<file path="src/rtl/hc154_pkg.sv">
// Shared types and constants for the HC154-style sequenced line decoder.
package hc154_pkg;

   localparam int IDX_W = 4;
   localparam int CNT_W = 4;
   localparam int LINES = 1 << IDX_W;

   localparam logic [LINES-1:0] ALL_HIGH = 16'hFFFF;
   localparam logic [IDX_W-1:0] IDX_LAST = 4'hF;

   typedef enum logic [1:0] {
      ST_IDLE  = 2'd0,
      ST_DRIVE = 2'd1,
      ST_GAP   = 2'd2
   } hc154_state_e;

endpackage

</file>
<file path="src/rtl/hc154_line_decode.sv">
// Combinational 4-to-16 active-low line decode; all lines stay high when disabled.
module hc154_line_decode
   import hc154_pkg::*;
(
   input  logic             en,
   input  logic [IDX_W-1:0] idx,
   output logic [LINES-1:0] lines
);

   always_comb begin
      lines = ALL_HIGH;
      if (en) begin
         lines[idx] = 1'b0;
      end
   end

endmodule

</file>
<file path="src/rtl/hc154_seq_decoder.sv">
// Sequenced active-low line driver: one timed pulse on a line, or a scan of all
// 16 lines separated by all-high gaps. Every output is registered.
module hc154_seq_decoder
   import hc154_pkg::*;
#(
   parameter int GAP_CYCLES = 2
) (
   input  logic             Clk,
   input  logic             Rst,
   input  logic             Start,
   input  logic             Abort,
   input  logic             Mode,
   input  logic [IDX_W-1:0] Code,
   input  logic [CNT_W-1:0] Width,
   output logic [LINES-1:0] DataOut,
   output logic [IDX_W-1:0] CodeOut,
   output logic             GS,
   output logic             Busy,
   output logic             Done,
   output hc154_state_e     dbg_state
);

   // Start is a request sampled only while Busy is low and Abort is low; the
   // accepting edge latches Code/Width/Mode, and Busy rises with the first pulse.
   localparam logic [CNT_W-1:0] GAP_LOAD = CNT_W'(GAP_CYCLES - 1);

   hc154_state_e     state_q, state_d;
   logic [IDX_W-1:0] idx_q, idx_d;
   logic [CNT_W-1:0] width_q, width_d;
   logic             mode_q, mode_d;
   logic [CNT_W-1:0] cnt_q, cnt_d;
   logic [CNT_W-1:0] gap_q, gap_d;
   logic [IDX_W-1:0] pulse_q, pulse_d;
   logic             finish;

   logic [LINES-1:0] lines_d;
   logic             drive_en;
   logic             gs_d;
   logic             busy_d;
   logic             done_d;

   // State and datapath register
   always_ff @(posedge Clk) begin
      if (Rst) begin
         state_q <= ST_IDLE;
         idx_q   <= '0;
         width_q <= '0;
         mode_q  <= 1'b0;
         cnt_q   <= '0;
         gap_q   <= '0;
         pulse_q <= '0;
      end else begin
         state_q <= state_d;
         idx_q   <= idx_d;
         width_q <= width_d;
         mode_q  <= mode_d;
         cnt_q   <= cnt_d;
         gap_q   <= gap_d;
         pulse_q <= pulse_d;
      end
   end

   // Next-state logic
   always_comb begin
      state_d = state_q;
      idx_d   = idx_q;
      width_d = width_q;
      mode_d  = mode_q;
      cnt_d   = cnt_q;
      gap_d   = gap_q;
      pulse_d = pulse_q;
      finish  = 1'b0;
      if (Abort) begin
         state_d = ST_IDLE;
      end else begin
         case (state_q)
            ST_IDLE: begin
               if (Start) begin
                  state_d = ST_DRIVE;
                  idx_d   = Code;
                  width_d = Width;
                  mode_d  = Mode;
                  cnt_d   = Width;
                  pulse_d = '0;
               end
            end
            ST_DRIVE: begin
               if (cnt_q == '0) begin
                  // The 16th scan pulse ends straight into IDLE without a gap.
                  if (!mode_q || pulse_q == IDX_LAST) begin
                     state_d = ST_IDLE;
                     finish  = 1'b1;
                  end else begin
                     state_d = ST_GAP;
                     gap_d   = GAP_LOAD;
                  end
               end else begin
                  cnt_d = cnt_q - 1'b1;
               end
            end
            ST_GAP: begin
               if (gap_q == '0) begin
                  state_d = ST_DRIVE;
                  idx_d   = idx_q + 1'b1;
                  cnt_d   = width_q;
                  pulse_d = pulse_q + 1'b1;
               end else begin
                  gap_d = gap_q - 1'b1;
               end
            end
            default: state_d = ST_IDLE;
         endcase
      end
   end

   // Output logic: next values of the registered outputs
   assign drive_en = (state_d == ST_DRIVE);

   hc154_line_decode u_line_decode (
      .en    (drive_en),
      .idx   (idx_d),
      .lines (lines_d)
   );

   always_comb begin
      gs_d   = ~drive_en;
      busy_d = (state_d != ST_IDLE);
      done_d = finish;
   end

   always_ff @(posedge Clk) begin
      if (Rst) begin
         DataOut <= ALL_HIGH;
         CodeOut <= '0;
         GS      <= 1'b1;
         Busy    <= 1'b0;
         Done    <= 1'b0;
      end else begin
         DataOut <= lines_d;
         CodeOut <= idx_d;
         GS      <= gs_d;
         Busy    <= busy_d;
         Done    <= done_d;
      end
   end

   assign dbg_state = state_q;

endmodule

</file>
<file path="config.mk">
export PLATFORM = asap7
export DESIGN_NAME = hc154_seq_decoder
export DESIGN_NICKNAME = d
export VERILOG_FILES = /design/src/rtl/hc154_pkg.sv /design/src/rtl/hc154_line_decode.sv /design/src/rtl/hc154_seq_decoder.sv
export SDC_FILE = /design/constraint.sdc
export NUM_CORES = 1
export LEC_CHECK = 0
export ABC_CLOCK_PERIOD_IN_PS = 250
export BUFFER_PORTS_ARGS = -buffer_cell BUFx3_ASAP7_75t_R
export CELL_PAD_IN_SITES_DETAIL_PLACEMENT = 1
export CELL_PAD_IN_SITES_GLOBAL_PLACEMENT = 2
export CORE_MARGIN = 1.5
export CORE_UTILIZATION = 36
export CORNER = BC
export DETAILED_ROUTE_END_ITERATION = 10
export MAX_ROUTING_LAYER = M5
export PLACE_DENSITY_LB_ADDON = 0.1
export SLEW_MARGIN = 20
export SYNTH_ARGS = -nofsm -noshare
export SYNTH_HDL_FRONTEND = slang
export SYNTH_SLANG_ARGS = --single-unit
</file>
<file path="constraint.sdc">
# times in ps, capacitances in fF
create_clock -name Clk -period 250 [get_ports Clk]
set_input_delay 12.5 -clock Clk [delete_from_list [all_inputs] [get_ports Clk]]
set_output_delay 12.5 -clock Clk [all_outputs]
set_load 3 [all_outputs]
</file>
==> results of run 1 <==
layer usage:
layer | track usage [%] | wire (um) | up-vias
M7 | - | 0 | -
M5 | 1.73 | 25 | 0
M4 | 1.70 | 42 | 26
M1 | - | - | 921
M3 | 9.44 | 273 | 88
M6 | - | 0 | 0
M2 | 13.3 | 301 | 1184
cells by family (layout without fill, tap and decap cells):
| kind of cell | after synthesis | after routing | synth area share (%) |
|---|---|---|---|
| AOI/OAI and AO/OA | 58 | 58 | 21.7 |
| buffers and inverters | 47 | 94 | 8.61 |
| and+or+nand+nor | 91 | 91 | 28.2 |
| xor gates and xnor gates | 2 | 2 | 1.06 |
| DFF | 42 | 42 | 40.4 |
sequential cells by signal, indices dropped and copies added, names as in the netlist:
signal / cells
DataOut: 16
Busy: 1
mode_q: 1
CodeOut: 4
gap_q: 4
pulse_q: 4
GS: 1
Done: 1
width_q: 4
cnt_q: 4
dbg_state: 2
through the flow:
stage / std cells / setup WS, ps
2_1_floorplan: 240 / 39.6
3_3_place_gp: 336 / 38.8
3_5_place_dp: 336 / 36.6
4_1_cts: 353 / 40.2
5_1_grt: 353 / 32.9
6_report: 353 / 38.0
cell usage after synthesis (all sizes together):
cell type  instances  share of area (%)
OA21              11                3.7
OR3                6                1.8
OAI22              3                1.4
OA211              9                3.5
AND2              17                4.9
AOI22              1               0.48
OR4               19                6.4
AO21              14                4.1
NAND2             17                4.9
AOI21              8                3.1
NOR2              10                2.9
AND4               8                2.7
XNOR2              2                1.1
OAI21              4                1.5
NAND3              1               0.53
INV               35                5.1
OR5                1               0.38
OR2                4                1.2
AND3               7                2.0
BUF               12                3.5
AOI211             3                1.7
NOR3               1               0.53
AO33               1               0.48
AO221              2               0.96
AO32               2               0.77
DFFHQN            42                 40
power breakdown:
part	switching, uW	internal, uW	total [uW]	leakage (uW)
sequential	6.27	261	268	0.00621
clock	88.4	63.0	151	0.000571
combinational	45.7	39.6	85.3	0.0168
area by class of cell:
cell class / count / area [um^2] / share of cell area (%)
Multi-Input combinational cell: 151 / 15.5 / 42.6
Inverter: 35 / 1.55 / 4.26
Sequential cell: 42 / 12.2 / 33.8
Clock inverter: 1 / 0.102 / 0.281
Tap cell: 66 / 1.92 / 5.31
Clock buffer: 7 / 0.671 / 1.85
Timing Repair Buffer: 51 / 4.33 / 11.9
critical path, stage by stage (launching register included):
cell and delay (ps):
DFFHQNx1 53, AND4x1 45, AOI21x1 15, OR4x1 33, OR3x2 34, OR4x1 28
worst paths after layout:
kind / startpoint / end / slack [ps] / depth (start not counted)
worst max-delay path: gap_q[0] / DataOut[10] / 38 / 5
worst min-delay path: Width[0] / width_q[0] / 3 / 3
worst max register to register: gap_q[0] / DataOut[10] / 38 / 5
worst min register to register: gap_q[3] / gap_q[3] / 38 / 1
==> summary.txt, run 1 <==
Final setup viols: 0
Number of H-tree levels: 2
Root buffer cell: BUFx2
Total power: 504 uW
CP Launch Type: register
RSZ-0062 raised after global routing: false
Initial Util: 37.3%
Post-cts gate resize count: 0
Worst skew pair latency: 41 ps
Worst hold path class: primary input to register
Synth cell types: 31
Die width: 12.2 um
Sink Count: 42
Mean routed wirelength per cell: 1.82 um
Placed wire-length estimate: 487 um
Starting DRT DRC Count: 29
Arr. time, crit path: 252 ps
Share of layout cells above drive strength 1: 36.9%
Leakage: 0.0236 uW
Syn nets: 253
Status: complete, no violations
Critical path capture point type: register
GRT Total Usage: 6.96%
Drc violations: 0
Drt total wl: 643 um
CP Data Required Time: 290 ps
Hold WS: 2.64 ps
Slew Viols, Final: 0
Core Rows: 33
Final core area utilization: 44.6%
CP Max Fanout: 8
Yosys warns: 1
Vias in the first global route: 2130
Register area share after synthesis: 40.4%
CTS tree: built
Hold-fix buffers, CTS: 9
Layout filler cell count: 552
Final nets: 299
DR vias: 2219
Area Overhead vs Synth: 19.7%
Core Region: 81.3 um^2
Tcrit/Tclk final: 84.8%
Rel. slew slack: 73.8%
DIE AREA: 148 um^2
DR vias/cell: 6.29
PortBufs: 37
Critical path class: register to register
Skew final: 3.85 ps
Total gr overflow: 0
Max VDD drop: 2740 uV
First-pass GRT wire length: 1040 um
Mapped Cells: 240
Bufs on Longest Clock Path: 2
Register bit total from synthesis: 42
Largest net degree at the start of global routing: 24
Placer Congestion: 0.566
Fmax: 4720 MHz
Post-route cell area: 36.3 um^2
Setup Fix Bufs, Post-CTS: 0
Num ports: 38
Mapped Area: 30.3 um^2
Pre-antenna DRT Iters: 3
Most frequent cells in the layout: 42 x DFFHQNx1, 42 x BUFx3, 34 x INVx1
Fin. Hold Viols: 0
Worst-margin pin slew: 83.7 ps
Synth Area per Inst: 0.126 um^2
Inserted Diodes: 0
Placed instance area: 34.8 um^2
CTS Buf Count: 5
Clk slew on worst S/H paths: 29 ps
Die height: 12.2 um
Max Cap Violations: 0
Setup TNS Final: 0 ps
Antenna viol nets, final: 0
Final min period: 212 ps
Pwr dens: 13900 nW/um^2
No activity file was read; power rests on OpenSTA's default activity.
==> run 2: changes to the inputs <==
--- a/config.mk
+++ b/config.mk
@@ -5,7 +5,7 @@
 export SDC_FILE = /design/constraint.sdc
 export NUM_CORES = 1
 export LEC_CHECK = 0
-export ABC_CLOCK_PERIOD_IN_PS = 250
+export ABC_CLOCK_PERIOD_IN_PS = 210
 export BUFFER_PORTS_ARGS = -buffer_cell BUFx3_ASAP7_75t_R
 export CELL_PAD_IN_SITES_DETAIL_PLACEMENT = 1
 export CELL_PAD_IN_SITES_GLOBAL_PLACEMENT = 2
==> constraint.sdc (replaced) <==
# times in ps, capacitances in fF
create_clock -name Clk -period 210 [get_ports Clk]
set_input_delay 10.5 -clock Clk [delete_from_list [all_inputs] [get_ports Clk]]
set_output_delay 10.5 -clock Clk [all_outputs]
set_load 3 [all_outputs]
==> summary.txt, run 2 (synthesized netlist as in run 1, its figures left out) <==
Final min period: 193 ps
Most common cell after layout, fill and taps aside: BUFx3
Fmax: 5180 MHz
Setup TNS Final: 0 ps
Final nets: 313
Inserted Diodes: 0
Largest net degree at the start of global routing: 18
Initial Util: 37.3%
Worst Setup Slack, final: 16.9 ps
Starting DRT DRC Count: 60
Num ports: 38
Worst slack at placement: 15.7 ps
CTS Buf Count: 5
Post-route cell area: 37.8 um^2
First-pass GRT wire length: 1070 um
Critical path capture point type: register
Worst path bufs/invs: 1
Placed instance area: 35.7 um^2
CP Launch Type: register
Worst hold stages: 4
GRT Total Usage: 7.12%
Root buffer cell: BUFx2
CP top delay family: simple AND/OR/NAND/NOR gates
Hold WS: 4.28 ps
Critical path class: register to register
CTS tree: built
CP Max Fanout: 15
Antenna viol nets, final: 0
Pwr dens: 17700 nW/um^2
Area Overhead vs Synth: 24.8%
DR vias/cell: 6.24
Critical Path Stages: 5
R2R depth: 5
Placer Congestion: 0.572
Slowest cell on crit path: DFFHQNx1
Placed wire-length estimate: 496 um
Slew Viols, Final: 0
Worst skew pair latency: 42 ps
Max incr delay on CP: 50 ps
Arr. time, crit path: 225 ps
DIE AREA: 148 um^2
Post-cts gate resize count: 0
CP cell instances: BUFx3 -> OR5x1 -> OA21x2 -> NOR2x1 -> AO221x1
Core Region: 81.3 um^2
Fin cells: 367
Pre-antenna DRT Iters: 3
Drt total wl: 653 um
DR vias: 2291
Max Cap Violations: 0
Total gr overflow: 0
Worst-margin pin slew: 82.9 ps
Tcrit/Tclk final: 91.9%
Skew final: 4.24 ps
Status: complete, no violations
Core Rows: 33
Max reg flops: 16
Vias in the first global route: 2227
PortBufs: 37
Clk slew on worst S/H paths: 31 ps
Die width: 12.2 um
Mean routed wirelength per cell: 1.78 um
Bufs on Longest Clock Path: 2
Rel. slew slack: 74.1%
Final setup viols: 0
Most frequent cells in the layout: 52 x BUFx3, 42 x DFFHQNx1, 34 x INVx1
Worst hold path class: primary input to register
Fin. Hold Viols: 0
Leakage: 0.0257 uW
Sink Count: 42
RSZ-0062 raised after global routing: false
Largest Register: DataOut
Die height: 12.2 um
CP Data Required Time: 242 ps
Share of layout cells above drive strength 1: 39.9%
Max VDD drop: 3450 uV
Number of H-tree levels: 2
Placed insts: 346
Drc violations: 0
## run 2: cell count changes in the layout (fill, tap and decap cells not counted)
| cell | previous run | this run |
|---|---|---|
| BUFx24 | 0 | 1 |
| BUFx2 | 15 | 18 |
| INVx5 | 1 | 0 |
| BUFx3 | 42 | 52 |
| BUFx4f | 0 | 1 |
## run 2: worst paths after layout
kind | from | to | slack, ps
worst max-delay path | dbg_state[0] | gap_q[2] | 17
worst min-delay path | Rst | pulse_q[3] | 4
worst max register to register | dbg_state[0] | gap_q[2] | 17
worst min register to register | gap_q[3] | gap_q[3] | 37
## run 2: worst reg2reg max path, stage by stage (launching register included)
cell      delay (ps)
DFFHQNx1          50
BUFx3             28
OR5x1             35
OA21x2            23
NOR2x1            22
AO221x1           29
## run 2: layout make-up
cell class	count	area (um^2)
repair buffers	65	5.50
multi-input cells	151	15.5
well taps	66	1.92
clock buffers	8	1.15
flip-flops and latches	42	12.2
fillers	549	43.5
inverters	35	1.55
## run 2: layer usage
metal  track usage [%]  part of all wire, %  wire, um
M7                   -                    0         0
M6                   -                    0         0
M5                1.75                  3.5        23
M4                1.84                  6.7        44
M3                9.61                   43       280
M2                13.6                   47       304
## run 2: timing repair
action	in CTS	in global routing
hold buffers	13	0
endpoints found under the hold margin	14	0
setup buffers	0	0
endpoints found under the setup margin	0	0
## run 2: power by group
part / leakage (uW) / switching [uW] / total, uW / internal [uW]
Clock: 0.000989 / 106 / 246 / 139
Combinational: 0.0185 / 56.9 / 108 / 50.7
Sequential: 0.00621 / 5.79 / 317 / 311
Total: 0.0257 / 169 / 670 / 501
## run 2: per-stage QoR
stage	util, %	power (uW)
2_1_floorplan	-	408
3_3_place_gp	43.9	432
3_5_place_dp	43.9	431
4_1_cts	46.5	673
5_1_grt	46.5	687
6_report	46.5	670
==> run 3: changes to the inputs <==
--- a/config.mk
+++ b/config.mk
@@ -7,8 +7,10 @@
 export LEC_CHECK = 0
 export ABC_CLOCK_PERIOD_IN_PS = 210
 export BUFFER_PORTS_ARGS = -buffer_cell BUFx3_ASAP7_75t_R
+export CAP_MARGIN = 40
 export CELL_PAD_IN_SITES_DETAIL_PLACEMENT = 1
 export CELL_PAD_IN_SITES_GLOBAL_PLACEMENT = 2
+export CORE_ASPECT_RATIO = 0.75
 export CORE_MARGIN = 1.5
 export CORE_UTILIZATION = 36
 export CORNER = BC
==> summary.txt, run 3 (synthesized netlist as in run 1, its figures left out) <==
Status: complete, no violations
RSZ-0062 raised after global routing: false
Drt total wl: 693 um
Most frequent cells in the layout: 54 x BUFx3, 42 x DFFHQNx1, 34 x INVx1
Skew final: 3.46 ps
Largest net degree at the start of global routing: 18
DR vias: 2389
First-pass GRT wire length: 1100 um
Fin. Hold Viols: 0
Most common cell after layout, fill and taps aside: BUFx3
Placer Congestion: 0.561
Placed wire-length estimate: 524 um
Total gr overflow: 0
Pre-antenna DRT Iters: 2
Final setup viols: 0
Setup TNS Final: 0 ps
Final core area utilization: 46.5%
Slew Viols, Final: 0
Pwr dens: 15500 nW/um^2
Max VDD drop: 5060 uV
DIE AREA: 149 um^2
Sw power: 163 uW
Slowest cell on crit path: DFFHQNx1
Bufs on Longest Clock Path: 2
Layout filler cell count: 546
DR vias/cell: 6.69
Internal power: 409 uW
Register share of total power: 55.4%
Final nets: 313
Tcrit/Tclk final: 94.0%
Area Overhead vs Synth: 22.0%
Die height: 10.9 um
Core Rows: 28
Share of layout cells above drive strength 1: 39.9%
Die width: 13.6 um
Clock network fraction of design power: 25.7%
Final min period: 197 ps
PortBufs: 37
Num ports: 38
Worst-margin pin slew: 87.9 ps
CP Max Fanout: 9
Inserted Diodes: 0
Wl on M2: 341 um
Clk slew on worst S/H paths: 28 ps
GRT Total Usage: 7.48%
Max Cap Violations: 0
Mean routed wirelength per cell: 1.94 um
CP cell instances: INVx1 -> OA211x2 -> AO221x1 -> NAND2x1 -> AND2x2
Initial Util: 38.1%
Largest Register: DataOut
Drc violations: 0
Worst skew pair latency: 40 ps
Max reg flops: 16
Leakage: 0.0252 uW
CP Launch Type: register
M4 WL: 40 um
Max incr delay on CP: 51 ps
CTS tree: built
Critical path capture point type: register
Rel. slew slack: 72.5%
M3 WL post-DR: 282 um
Number of H-tree levels: 2
Core Region: 79.6 um^2
Combinational group share of total power: 18.9%
Arr. time, crit path: 230 ps
Fmax: 5060 MHz
Starting DRT DRC Count: 62
Antenna viol nets, final: 0
Sink Count: 42
Vias in the first global route: 2266
Critical path class: register to register
Switching Share: 28.5%
CP Data Required Time: 243 ps
Worst hold path class: primary input to register
Root buffer cell: BUFx2
CTS Buf Count: 5
==> run 3: changes by cell type in the layout (fill, tap and decap cells not counted), sizes merged <==
cell / change
BUF: -1
INV: +1
==> run 3: path summary, 6_finish.rpt <==
kind | startpoint | to | cells after the start | slack (ps)
max | dbg_state[1] | CodeOut[3] | 5 | 13
min | Width[0] | width_q[0] | 3 | 2
max reg2reg | dbg_state[1] | CodeOut[3] | 5 | 13
min reg2reg | gap_q[3] | gap_q[3] | 1 | 37
==> run 3: power groups by stage <==
stage               registers (uW)  clock network, uW  logic (uW)
global route                   318                159         113
global placement               329                  0         103
detailed placement             329                  0         104
floorplan                      329                  0        78.6
finish                         317                147         108
CTS                            317                150         108
==> run 3: critical path: cells and delay by family, from the launching register on <==
kind	cells	cell delay (ps)
AO/OA/AOI/OAI	2	60
buffers and inverters	1	29
flip-flops	1	51
AND/OR/NAND/NOR	2	49
==> run 3: stage by stage <==
step | cell area [um^2] | total power [uW] | instances | setup WS (ps) | hold slack, ps
floorplan | 30.3 | 408 | 240 | 0.717 | 21.6
CTS | 36.8 | 574 | 355 | 12.4 | 0.371
detailed placement | 35.6 | 433 | 338 | 12.0 | 24.8
global route | 37.0 | 590 | 357 | 3.65 | 0.377
finish | 37.0 | 572 | 357 | 12.5 | 1.57
global placement | 35.6 | 432 | 338 | 11.0 | 24.5
==> run 3: final cells by class <==
cell class / instances / area, um^2 / area share (%)
multi-input combinational: 151 / 15.5 / 41.8
sequential: 42 / 12.2 / 33.1
timing repair buffer: 65 / 5.53 / 14.9
tap: 56 / 1.63 / 4.41
inverter: 35 / 1.55 / 4.18
clock buffer: 7 / 0.510 / 1.38
clock inverter: 1 / 0.0729 / 0.197
==> run 3: per-layer routing <==
| metal | up-vias | GRT usage [%] | share of wire (%) |
|---|---|---|---|
| M1 | 949 | - | - |
| M2 | 1308 | 15.2 | 49 |
| M3 | 101 | 9.32 | 41 |
| M7 | - | - | 0 |
| M4 | 31 | 1.86 | 5.8 |
| M5 | 0 | 2.07 | 4.0 |
| M6 | 0 | - | 0 |
==> run 3: what timing repair did <==
action	in CTS	in global routing
setup buffers	0	0
hold buffers	9	2
hold endpoints to repair	10	2
gates resized for setup	0	0
